===== config.mk =====
export PLATFORM = asap7
export DESIGN_NAME = instr_fetch_unit
export DESIGN_NICKNAME = d
export VERILOG_FILES = /design/src/rtl/core_pkg.sv /design/src/rtl/fetch_line_buffer.sv /design/src/rtl/instr_fetch_unit.sv
export SDC_FILE = /design/constraint.sdc
export NUM_CORES = 1
export LEC_CHECK = 0
export BUFFER_PORTS_ARGS = -buffer_cell BUFx2_ASAP7_75t_R
export CORE_MARGIN = 0.5
export CORE_UTILIZATION = 25
export CORNER = BC
export DETAILED_ROUTE_END_ITERATION = 10
export HOLD_SLACK_MARGIN = 2.0
export PLACE_DENSITY_LB_ADDON = 0.05
export SLEW_MARGIN = 10
export SYNTH_ARGS = -nofsm -noshare
export SYNTH_HDL_FRONTEND = slang
export SYNTH_HIERARCHICAL = 1
export SYNTH_MINIMUM_KEEP_SIZE = 0
export SYNTH_SLANG_ARGS = --single-unit

===== constraint.sdc =====
# times in ps, capacitances in fF
create_clock -name clk -period 230 [get_ports clk]
set_input_delay 23 -clock clk [delete_from_list [all_inputs] [get_ports clk]]
set_output_delay 23 -clock clk [all_outputs]
set_load 5 [all_outputs]

===== src/rtl/core_pkg.sv =====
// Shared core definitions: fetch FSM encoding, NOP word, fetch exception codes.
package core_pkg;

    localparam int unsigned XLEN = 32;

    // Fetch FSM state encoding
    typedef enum logic [1:0] {
        FETCH_IDLE  = 2'd0,
        FETCH_BUSY  = 2'd1,
        FETCH_FAULT = 2'd2
    } fetch_state_e;

    // addi x0, x0, 0
    localparam logic [XLEN-1:0] NOP_INSTR = 32'h0000_0013;

    // Exception codes the core pairs with fetch_fault
    localparam logic [3:0] EXC_INSTR_MISALIGNED   = 4'd0;
    localparam logic [3:0] EXC_INSTR_ACCESS_FAULT = 4'd1;

    // One buffered instruction word and its tag
    typedef struct packed {
        logic [XLEN-1:0] addr;
        logic [XLEN-1:0] data;
    } fetch_line_t;

endpackage


===== src/rtl/fetch_line_buffer.sv =====
// Tagged one-entry instruction buffer with write, invalidate and hit compare.
module fetch_line_buffer
    import core_pkg::*;
(
    input  logic            clk,
    input  logic            rst_n,
    input  logic            wr_en,
    input  logic [XLEN-1:0] wr_addr,
    input  logic [XLEN-1:0] wr_data,
    input  logic            inv,
    input  logic [XLEN-1:0] lookup_addr,
    output logic            hit_c,
    output logic [XLEN-1:0] rd_data
);

    logic        valid_q;
    fetch_line_t line_q;

    // Entry storage; invalidate takes priority over a same-cycle write
    always_ff @(posedge clk or negedge rst_n) begin
        if (!rst_n) begin
            valid_q <= 1'b0;
            line_q  <= '0;
        end else if (inv) begin
            valid_q <= 1'b0;
        end else if (wr_en) begin
            valid_q <= 1'b1;
            line_q  <= '{addr: wr_addr, data: wr_data};
        end
    end

    assign hit_c   = valid_q && (line_q.addr == lookup_addr);
    assign rd_data = line_q.data;

endmodule


===== src/rtl/instr_fetch_unit.sv =====
// Turns the core's combinational pc->instruction lookup into a req/ack fetch
// from variable-latency memory, stalling the core via wait_sig until ready.
module instr_fetch_unit #(
    parameter logic [31:0] RST_PC_ADDRESS = 32'h0,
    parameter logic [31:0] NOP_INSTR      = core_pkg::NOP_INSTR,
    parameter int unsigned TIMEOUT_CYCLES = 255
) (
    input  logic        clk,
    input  logic        rst_n,
    input  logic [31:0] pc,
    input  logic        fence_i,
    output logic [31:0] instruction,
    output logic        wait_sig,
    output logic        mem_req,
    output logic [31:0] mem_addr,
    input  logic        mem_ack,
    input  logic [31:0] mem_rdata,
    input  logic        mem_err,
    output logic        fetch_fault,
    output logic [31:0] fetch_fault_addr
);

    localparam int unsigned CNT_W = (TIMEOUT_CYCLES < 2) ? 1 : $clog2(TIMEOUT_CYCLES);
    localparam logic [CNT_W-1:0] CNT_LAST =
        CNT_W'((TIMEOUT_CYCLES == 0) ? 0 : TIMEOUT_CYCLES - 1);

    core_pkg::fetch_state_e state_q, state_d;

    logic             mem_req_d;
    logic [31:0]      mem_addr_d;
    logic [31:0]      fault_addr_d;
    logic             discard_q, discard_d;
    logic [CNT_W-1:0] cnt_q, cnt_d;
    logic             buf_wr_c;
    logic             buf_inv_c;
    logic             buf_hit_c;
    logic [31:0]      buf_data;
    logic             hit_c;
    logic             timeout_c;

    fetch_line_buffer u_line_buffer (
        .clk         (clk),
        .rst_n       (rst_n),
        .wr_en       (buf_wr_c),
        .wr_addr     (mem_addr),
        .wr_data     (mem_rdata),
        .inv         (buf_inv_c),
        .lookup_addr (pc),
        .hit_c       (buf_hit_c),
        .rd_data     (buf_data)
    );

    // Buffer contents are never presented while a fault is pending
    assign hit_c       = buf_hit_c && (state_q != core_pkg::FETCH_FAULT);
    assign instruction = hit_c ? buf_data : NOP_INSTR;
    assign wait_sig    = !hit_c;
    assign timeout_c   = (TIMEOUT_CYCLES != 0) && (cnt_q == CNT_LAST);

    // Next-state and request control
    always_comb begin
        state_d      = state_q;
        mem_req_d    = mem_req;
        mem_addr_d   = mem_addr;
        fault_addr_d = fetch_fault_addr;
        discard_d    = discard_q;
        cnt_d        = cnt_q;
        buf_wr_c     = 1'b0;
        buf_inv_c    = fence_i;

        case (state_q)
            core_pkg::FETCH_IDLE: begin
                if (!hit_c) begin
                    if (pc[1:0] != 2'b00) begin
                        state_d      = core_pkg::FETCH_FAULT;
                        fault_addr_d = pc;
                    end else begin
                        state_d    = core_pkg::FETCH_BUSY;
                        mem_req_d  = 1'b1;
                        mem_addr_d = pc;
                        cnt_d      = '0;
                        discard_d  = 1'b0;
                    end
                end
            end

            core_pkg::FETCH_BUSY: begin
                if (fence_i) begin
                    discard_d = 1'b1;
                end
                if (mem_ack) begin
                    state_d   = core_pkg::FETCH_IDLE;
                    mem_req_d = 1'b0;
                    cnt_d     = '0;
                    discard_d = 1'b0;
                    // A discarded response is dropped, including its error
                    if (!(discard_q || fence_i)) begin
                        if (mem_err) begin
                            buf_inv_c    = 1'b1;
                            fault_addr_d = mem_addr;
                            state_d      = core_pkg::FETCH_FAULT;
                        end else begin
                            buf_wr_c = 1'b1;
                        end
                    end
                end else if (timeout_c) begin
                    state_d      = core_pkg::FETCH_FAULT;
                    mem_req_d    = 1'b0;
                    buf_inv_c    = 1'b1;
                    fault_addr_d = mem_addr;
                    cnt_d        = '0;
                    discard_d    = 1'b0;
                end else begin
                    cnt_d = cnt_q + CNT_W'(1);
                end
            end

            core_pkg::FETCH_FAULT: begin
                // Leave on trap redirect or explicit fence
                if ((pc != fetch_fault_addr) || fence_i) begin
                    state_d = core_pkg::FETCH_IDLE;
                end
            end

            default: begin
                state_d = core_pkg::FETCH_IDLE;
            end
        endcase
    end

    // State and registered outputs
    always_ff @(posedge clk or negedge rst_n) begin
        if (!rst_n) begin
            state_q          <= core_pkg::FETCH_IDLE;
            mem_req          <= 1'b0;
            mem_addr         <= RST_PC_ADDRESS;
            fetch_fault      <= 1'b0;
            fetch_fault_addr <= '0;
            discard_q        <= 1'b0;
            cnt_q            <= '0;
        end else begin
            state_q          <= state_d;
            mem_req          <= mem_req_d;
            mem_addr         <= mem_addr_d;
            fetch_fault      <= (state_d == core_pkg::FETCH_FAULT);
            fetch_fault_addr <= fault_addr_d;
            discard_q        <= discard_d;
            cnt_q            <= cnt_d;
        end
    end

endmodule

======== Word level (Yosys, flattened, before mapping) ========
Cells that the tools add are included.
word-level totals
  register bits ........................... 142
  bits in latches ......................... 0
  bits in writable memories ............... 0
  memory bits (read-only) ................. 0
  input port bits ......................... 69
  logic and storage cells ................. 86
  memories ................................ 0
cells by class
  add/sub/neg operators ................... 1
  multiply operators ...................... 0
  div/mod/pow operators ................... 0
  order comparisons ....................... 0
  eq/ne operators ......................... 14
  shift operators ......................... 0
  mux-type cells .......................... 43
  bitwise logic cells ..................... 3
  reductions and logical operators ........ 15
operators by type and width
  cell                 number
  $mux 32              7
  $pmux 32 s2          1
  $eq 32x32->1         1
  $mux 8               4
  $ne 32x32->1         1
  $mux 1               20
  $pmux 8 s2           1
  $mux 2               7
  $ne 3x3->1 const B   3
  $add 8x1->8 const B  1
  $eq 8x8->1 const B   1
  $ne 2x2->1 const B   4
  $reduce_and 4->1     2
  $pmux 2 s3           1
  $reduce_and 3->1     2
  $reduce_and 6->1     1
  $reduce_bool 2->1    3
  $eq 2x2->1 const B   2
  $ne 4x4->1 const B   1
  $pmux 1 s2           2
  $not 1->1            3
  $eq 2x1->1 const B   1
  $logic_and 1x1->1    2
  $logic_not 2->1      1
  3 further kinds      4

======== Longest topological paths before layout ========
Gate-level depths: netlist of the first run.
  depth in word-level cells ............... 6
  depth in mapped cells ................... 11

======== Cells and area by module ========
The synthesis of the first run kept the hierarchy.
modules (own cells, without submodules)
  module             times used  cells each  area an instance (um^2)
  instr_fetch_unit   1           467         64.735
  fetch_line_buffer  1           326         47.487

======== Least setup slack after synthesis of the first run ========
Ideal clock, no wire load.
  kind .................................... flip-flop to flip-flop
  from .................................... reg cnt_q[2]
  to ...................................... reg u_line_buffer/line_q[35] (netlist bit)
  library setup time ...................... 14.8 ps
  data arrival time ....................... 243.5 ps
  path slack .............................. -28.3 ps
  cell stages (with the launch flop) ...... 12
  path buffers ............................ 3
  period minus slack after synthesis ...... 258.3 ps
  path through ............................ DFFASRHQNx1 > NOR2x2 > AND5x2 > AO21x2 > BUFx2 > AO21x1 > INVx1 > AND2x2 > BUFx3 > BUFx3 > NOR2x1 > AO21x1
between the ends
  cells in the longest elaborated chain, start to end .. 6
ends and longest elaborated chain
  element                     line                     source
  start, declared             instr_fetch_unit.sv:33   logic [CNT_W-1:0] cnt_q, cnt_d;
  start signal, assigned      instr_fetch_unit.sv:147  cnt_q <= cnt_d;
  $eq 8x8->1                  instr_fetch_unit.sv:57   assign timeout_c = (TIMEOUT_CYCLES != 0) && (cnt_q == CNT_LAST);
  $mux 1                      instr_fetch_unit.sv:105  end else if (timeout_c) begin
  $mux 1                      instr_fetch_unit.sv:90   if (mem_ack) begin
  $mux 1                      instr_fetch_unit.sv:70   case (state_q)
  named net buf_inv_c         instr_fetch_unit.sv:35   logic buf_inv_c;
  $not 1->1 (no line)         -
  $reduce_and 2->1 (no line)  -
  end signal, assigned        fetch_line_buffer.sv:28  line_q <= '{addr: wr_addr, data: wr_data};
  end, declared               fetch_line_buffer.sv:17  fetch_line_t line_q;
The timed path passes the listed nets, and every way through them passes these cells.
A chain may end at the register's enable or synchronous reset.

======== Worst setup path after layout of the first run ========
  from .................................... reg u_line_buffer/line_q[50] (netlist bit)
  to ...................................... out instruction[0]
between the ends
  cells in the longest elaborated chain, start to end .. 4
ends and longest elaborated chain
  element              line                     source
  $eq 32x32->1         fetch_line_buffer.sv:32  assign hit_c = valid_q && (line_q.addr == lookup_addr);
  $logic_and 1x1->1    fetch_line_buffer.sv:32
  named net buf_hit_c  instr_fetch_unit.sv:36   logic buf_hit_c;
  $logic_and 1x1->1    instr_fetch_unit.sv:54   assign hit_c = buf_hit_c && (state_q != core_pkg::FETCH_FAULT);
  $mux 32              instr_fetch_unit.sv:55   assign instruction = hit_c ? buf_data : NOP_INSTR;
  end, declared        instr_fetch_unit.sv:12   output logic [31:0] instruction,
The timed path passes the listed nets, and every way through them passes these cells.

==> results of run 1 <==
-- synth_stat cells (2+ instances only) --
cell type,n
XOR2x1,7
AND2x2,36
AO22x1,2
OAI22x1,3
DFFASRHQNx1,141
OR4x1,8
INVx1,111
OA211x2,4
NOR2x1,129
AOI22x1,3
OR2x2,10
AND5x1,2
AND4x1,9
OAI21x1,8
BUFx2,61
BUFx3,9
AOI21x1,31
TIEHIx1,2
OR3x1,5
BUFx6f,4
AO21x1,104
XNOR2x2,26
AO32x1,33
NAND2x1,9
OA22x2,2
OA21x2,10
XOR2x2,10
OR5x1,3
-- state kept, by name (all words and copies together) (netlist names) --
name,flops
fetch_fault_addr,32
mem_addr,32
u_line_buffer/line_q,32
u_line_buffer/rd_data,32
cnt_q,8
discard_q,1
fetch_fault,1
mem_req,1
state_q,1
u_line_buffer/valid_q,1
-- area by class of cell --
| class | instances | share of cell area |
|---|---|---|
| multi-input combinational | 464 | 0.300 |
| clock buffer | 28 | 0.0315 |
| sequential | 141 | 0.326 |
| tie | 141 | 0.0376 |
| inverter | 112 | 0.0303 |
| timing repair buffer | 460 | 0.245 |
| tap | 156 | 0.0278 |
| clock inverter | 3 | 0.00142 |
-- cell families (layout without fill, tap and decap cells) --
group | count (synthesis) | in the layout
compound gates | 205 | 205
xor+xnor | 43 | 43
buf+inv | 186 | 603
flops | 141 | 141
other cells | 2 | 141
simple gates | 216 | 216
-- through the flow --
step	instance area, sq um	setup TNS [ps]	util	power, mW
after detailed placement	142	-2149	0.318	4.32
after global routing	164	-6623	0.369	5.63
after global placement	142	-2119	0.318	4.33
after CTS	163	-6091	0.367	5.45
after floorplan	121	-1118	-	3.69
final	164	-5751	0.369	5.43
-- path summary, 6_finish.rpt --
path,start,endpoint,cells after the start
worst min-delay path,pc[15],mem_addr[15],4
worst max-delay path,u_line_buffer/line_q[50],instruction[0],9
worst min register to register,fetch_fault_addr[25],fetch_fault_addr[25],1
max in group asynchronous,rst_n,u_line_buffer/line_q[60],5
min in group asynchronous,rst_n,mem_addr[9],5
worst max register to register,u_line_buffer/line_q[50],fetch_fault_addr[20],11
-- layer usage --
| metal | routed length (microns) | GRT usage | vias up |
|---|---|---|---|
| M4 | 170 | 0.0190 | 101 |
| M1 | - | - | 3491 |
| M6 | 0 | 0 | 0 |
| M3 | 1680 | 0.174 | 340 |
| M2 | 1560 | 0.216 | 5287 |
| M5 | 81 | 0.0208 | 0 |
| M7 | 0 | 0 | - |
-- cell usage in the layout (no fill, tap or decap), types with 16 or more instances in the layout --
cell type,Yosys,layout
BUFx2,61,299
DFFASRHQNx1,141,141
TIEHIx1,2,141
NOR2x1,129,120
INVx1,111,109
AO21x1,104,103
BUFx3,9,97
BUFx6f,4,58
AO32x1,33,33
AOI21x1,31,31
XNOR2x2,26,26
AND2x2,36,25
BUFx10,0,16
-- critical path: stages (launching register included) --
cell         delay (ps)
DFFASRHQNx1          47
XOR2x1               21
AND4x1               24
AND5x1               27
AND4x2               27
OA21x2               27
BUFx6f               20
INVx4                 6
OR2x2                17
BUFx6f               14
-- power groups by stage --
| stage | logic [mW] | clock network [mW] | registers, mW |
|---|---|---|---|
| 6_report | 2.46 | 0.995 | 1.97 |
| 5_1_grt | 2.58 | 1.04 | 2.00 |
| 4_1_cts | 2.46 | 1.01 | 1.98 |
| 3_5_place_dp | 2.33 | 0 | 2.00 |
| 3_3_place_gp | 2.33 | 0 | 2.00 |
| 2_1_floorplan | 1.74 | 0 | 1.95 |
-- repair_timing --
item / 4_1_cts / 5_1_grt
resized for setup: 123 / 8
cloned: 8 / 0
hold endpoints to repair: 123 / 1
pin swaps: 20 / 7
hold buffers: 159 / 1
endpoints found under the setup margin: 114 / 112
setup buffers: 6 / 7
==> results.ini, run 1 <==
[run_status]
status=finished with violations
violations=setup timing

[hold_path]
hp-class=input pin to flip-flop

[place]
place_congestion=0.526
hpwl_microns=2490
place_ws_ps=-32.3
dp_cells=1294
numPortBuffers=167

[timing]
maxSlewHeadroom=0.520
slew_viol_final=0
finalCritPeriodShare=1.40
holdWs_ps=5.91
hold_violations=0
worst_slack_ps=-91.5
min_period_ps=322
rsz0062_at_grt=true
tightest_slew_ps=154
clock_skew_ps=4.83
finalSetupViolCount=109
fmax_mhz=3110

[global_route]
grt_usage=0.0880
grt-ovfl-total=0
grt_pass1_vias=8553
grt_pass1_wl_microns=5100
grt_max_degree=42

[synthesis]
synth_comb_area_leader=compound AO/OA/AOI/OAI gates
syn_area_per_cell_sq_um=0.142
yosys.area_share.adder=0
ys_warn_count=33
synthSimpleGateAreaFrac=0.176
async_reset_ff_frac=1.00
ys_ff_latch=141
syn_inst=793
netlist.area_leader.share=0.476
synth_xor_area_frac=0.0624
synth_area_sq_um=112
ys_top_cells_by_area=DFFASRHQNx1 (48%), NOR2x1 (10%), AO21x1 (8.1%), INVx1 (4.3%), BUFx2 (4.0%)
seq_area_frac_synth=0.476
yosys.cell_types.count=39
ys.flop_type=DFFASRHQNx1
yosysTopAreaCell=DFFASRHQNx1
synth_compound_area_frac=0.189

[setup_path]
rrSetupSlack_ps=-48
path_class=flip-flop to primary output
arrival_ps=299
crit_fanout=8
critPathLaunchType=flip-flop
critPathCaptureType=primary output
required_ps=207

[route]
drc=0
drtPass1Iterations=3
drt-initial-drc-count=200
vias=9219
via_per_inst=6.13
ant_nets=0
post_drt_wl_per_cell_microns=2.32
routed_wl_microns=3490

[floorplanning]
dieArea_sq_um=492
initial_utilization=0.252
die_height_microns=22.2
pin_count=168
fp.coreArea_sq_um=445
die_w_microns=22.2
core.rowCount=78

[pwr]
ir_worst_vdd_mv=6.64
switching_power_mw=2.01
clkPwrFrac=0.183
leakagePower_nw=94.9
netSwitchingFraction=0.371
power.share.sequential=0.363
power_density_mw_per_mm2=33100
p_comb_frac=0.454
p_int_mw=3.41

[clocking]
cts_buffers=17
cts_root_buf=BUFx4
cts-htree-levels=4
clkTransAtPathRegs_ps=13
cts_tree=done
clock_path_buffers=2
insertion_delay_ps=65
cts.sinks=141

[final_layout]
multi_input_area_sq_um=49.2
fin_cells=1505
layout.filler_cells=2338
drive_gt1_frac=0.451
nNetsFinal=1406
syn_to_final_growth_pct=46.0
diodes=0
layout.area.seq_sq_um=53.5

[run]
drv_cap=0

No activity file was read; power rests on OpenSTA's default activity.
==> run 2: changes to the inputs <==
--- a/config.mk
+++ b/config.mk
@@ -11,7 +11,7 @@
 export CORNER = BC
 export DETAILED_ROUTE_END_ITERATION = 10
 export HOLD_SLACK_MARGIN = 2.0
-export PLACE_DENSITY_LB_ADDON = 0.05
+export PLACE_DENSITY = 0.43
 export SLEW_MARGIN = 10
 export SYNTH_ARGS = -nofsm -noshare
 export SYNTH_HDL_FRONTEND = slang
==> run 2 against run 1 <==
Non-clock buffer count up 10. Worst setup slack got worse by 10 ps. Clock skew grew 7.9 ps. Clock power barely moved. Critical endpoint unchanged. Cell area up 3.0%. Total power up 1.3%. Combinational power up 2%. Die area did not move. Register-to-register slack worse by 6 ps. Global-route usage fell by 0.21 points. The flow still finishes with violations (setup timing). Routed wire length decreased by 0.26%. Critical path depth unchanged.
==> results.ini, run 2 (same netlist as run 1, synthesis figures left out) <==
[run_status]
status=finished with violations
violations=setup timing

[floorplanning]
die_height_microns=22.2  ; unchanged
dieArea_sq_um=492  ; unchanged
fp.coreArea_sq_um=445  ; unchanged
pin_count=168  ; unchanged
initial_utilization=0.252  ; unchanged
core.rowCount=78  ; unchanged
die_w_microns=22.2  ; unchanged

[setup_path]
critPathCaptureType=primary output
path_class=flip-flop to primary output
required_ps=207  ; about the same
critPathLaunchType=flip-flop
arrival_ps=309  ; +10 ps
crit_fanout=8  ; unchanged

[timing]
finalSetupViolCount=109  ; unchanged
tightest_slew_ps=104  ; -49.1 ps
maxSlewHeadroom=0.674  ; +0.153
slew_viol_final=0  ; unchanged
clock_skew_ps=12.8  ; +7.94 ps
worst_slack_ps=-102  ; -10.1 ps
min_period_ps=332  ; +10.1 ps
hold_violations=0  ; unchanged
finalCritPeriodShare=1.44  ; +0.0438
rsz0062_at_grt=true
fmax_mhz=3020  ; -3.0%
tns_ps=-6559  ; -808 ps

[clocking]
cts_buffers=17  ; unchanged
insertion_delay_ps=72  ; +8 ps
cts_root_buf=BUFx4
cts-htree-levels=4  ; unchanged
cts.sinks=141  ; unchanged
cts_tree=done
clkTransAtPathRegs_ps=12  ; about the same
clock_path_buffers=2  ; unchanged

[final_layout]
multi_input_area_sq_um=51.3  ; +4.3%
syn_to_final_growth_pct=50.5
diodes=0  ; unchanged
final_cell_mix=BUFx2 (311), DFFASRHQNx1 (141), TIEHIx1 (141)
nNetsFinal=1418  ; +0.85%
layout.filler_cells=2278  ; -2.6%
drive_gt1_frac=0.477  ; +0.0251
final_common_cell=BUFx2
layout.area.seq_sq_um=53.5  ; unchanged

[route]
vias=9536  ; +3.4%
routed_wl_microns=3480  ; -0.26%
post_drt_wl_per_cell_microns=2.29  ; -1.1%
drc=0  ; unchanged
drt-initial-drc-count=224  ; +12%
drtPass1Iterations=4  ; +1
ant_nets=0  ; unchanged
via_per_inst=6.28  ; +2.6%

[global_route]
grt_pass1_vias=8493  ; -0.70%
grtUsagem2=0.210  ; -0.00572
grt_usage=0.0859  ; -0.00209
gr-usage-m3=0.169  ; -0.00545
grt-ovfl-total=0  ; unchanged
grtUsagem4=0.0236  ; +0.00455
grt_busiest_layer=M2
grt_pass1_wl_microns=5030  ; -1.4%
grt_max_degree=35  ; -17%

[place]
place_congestion=0.545  ; +3.7%
numPortBuffers=167  ; unchanged
hpwl_microns=2320  ; -6.8%
place_ws_ps=-33.4  ; -1.09 ps

[pwr]
ir_worst_vdd_mv=7.28  ; +9.7%
power_density_mw_per_mm2=32500  ; -1.7%
leakagePower_nw=101  ; +6.9%
power.total_mw=5.50  ; +1.3%

[hold_path]
hp-class=input pin to flip-flop

[run]
drv_cap=0  ; unchanged

## run 2: changes by cell type in the layout (fill, tap and decap cells not counted), moves of 4 or more
cell / before / now
NOR2x1: 120 / 94
NOR2x2: 10 / 36
BUFx3: 97 / 84
BUFx2: 299 / 311
AND2x4: 10 / 17
AND2x2: 25 / 20
BUFx12f: 2 / 7
BUFx16f: 0 / 4
## run 2: worst paths after layout
check,from,endpoint,slack [ps],depth (start not counted)
max,u_line_buffer/line_q[40],instruction[0],-102,9
min,pc[24],mem_addr[24],4,4
max reg2reg,u_line_buffer/line_q[40],fetch_fault_addr[27],-54,11
min reg2reg,fetch_fault_addr[25],fetch_fault_addr[25],40,1
max in group asynchronous,rst_n,mem_addr[21],176,5
min in group asynchronous,rst_n,u_line_buffer/line_q[41],8,5
## run 2: repair_timing
action	CTS	global route
hold endpoints to repair	118	7
setup buffers	10	9
setup endpoints to repair	121	142
hold buffers	169	7
gates resized for setup	151	25
cloned	14	2
pin swaps	28	10
## run 2: final cells by class
class / instances / share of cell area
inverters: 112 / 0.0295
well taps: 156 / 0.0269
tie cells: 141 / 0.0365
flip-flops and latches: 141 / 0.316
clock inverters: 6 / 0.00319
multi-input cells: 466 / 0.304
clock buffers: 26 / 0.0291
repair buffers: 470 / 0.255
## run 2: where the power goes
part,switching [mW],internal [mW]
clock,0.398,0.607
combinational,1.22,1.27
sequential,0.453,1.54
## run 2: critical path, stage by stage, from the launching register on
cell and delay (ps):
DFFASRHQNx1 47, XOR2x1 22, AND4x1 25, AND5x1 28
AND4x2 26, OA21x2 27, BUFx6f 20, INVx4 6
OR2x2 17, BUFx6f 14
## run 2: stage by stage
stage,hold slack (ps),std cells,utilization,instance area [sq um]
6_report,3.87,1518,0.380,169
2_1_floorplan,6.10,932,-,121
3_5_place_dp,36.3,1278,0.316,140
4_1_cts,2.12,1503,0.374,166
3_3_place_gp,36.4,1278,0.316,140
5_1_grt,2.22,1518,0.380,169
## run 2: routing by layer
layer | routed length, microns | vias up
M7 | 0 | -
M6 | 0 | 0
M5 | 72 | 0
M4 | 239 | 111
M3 | 1700 | 487
M2 | 1480 | 5422
M1 | - | 3516
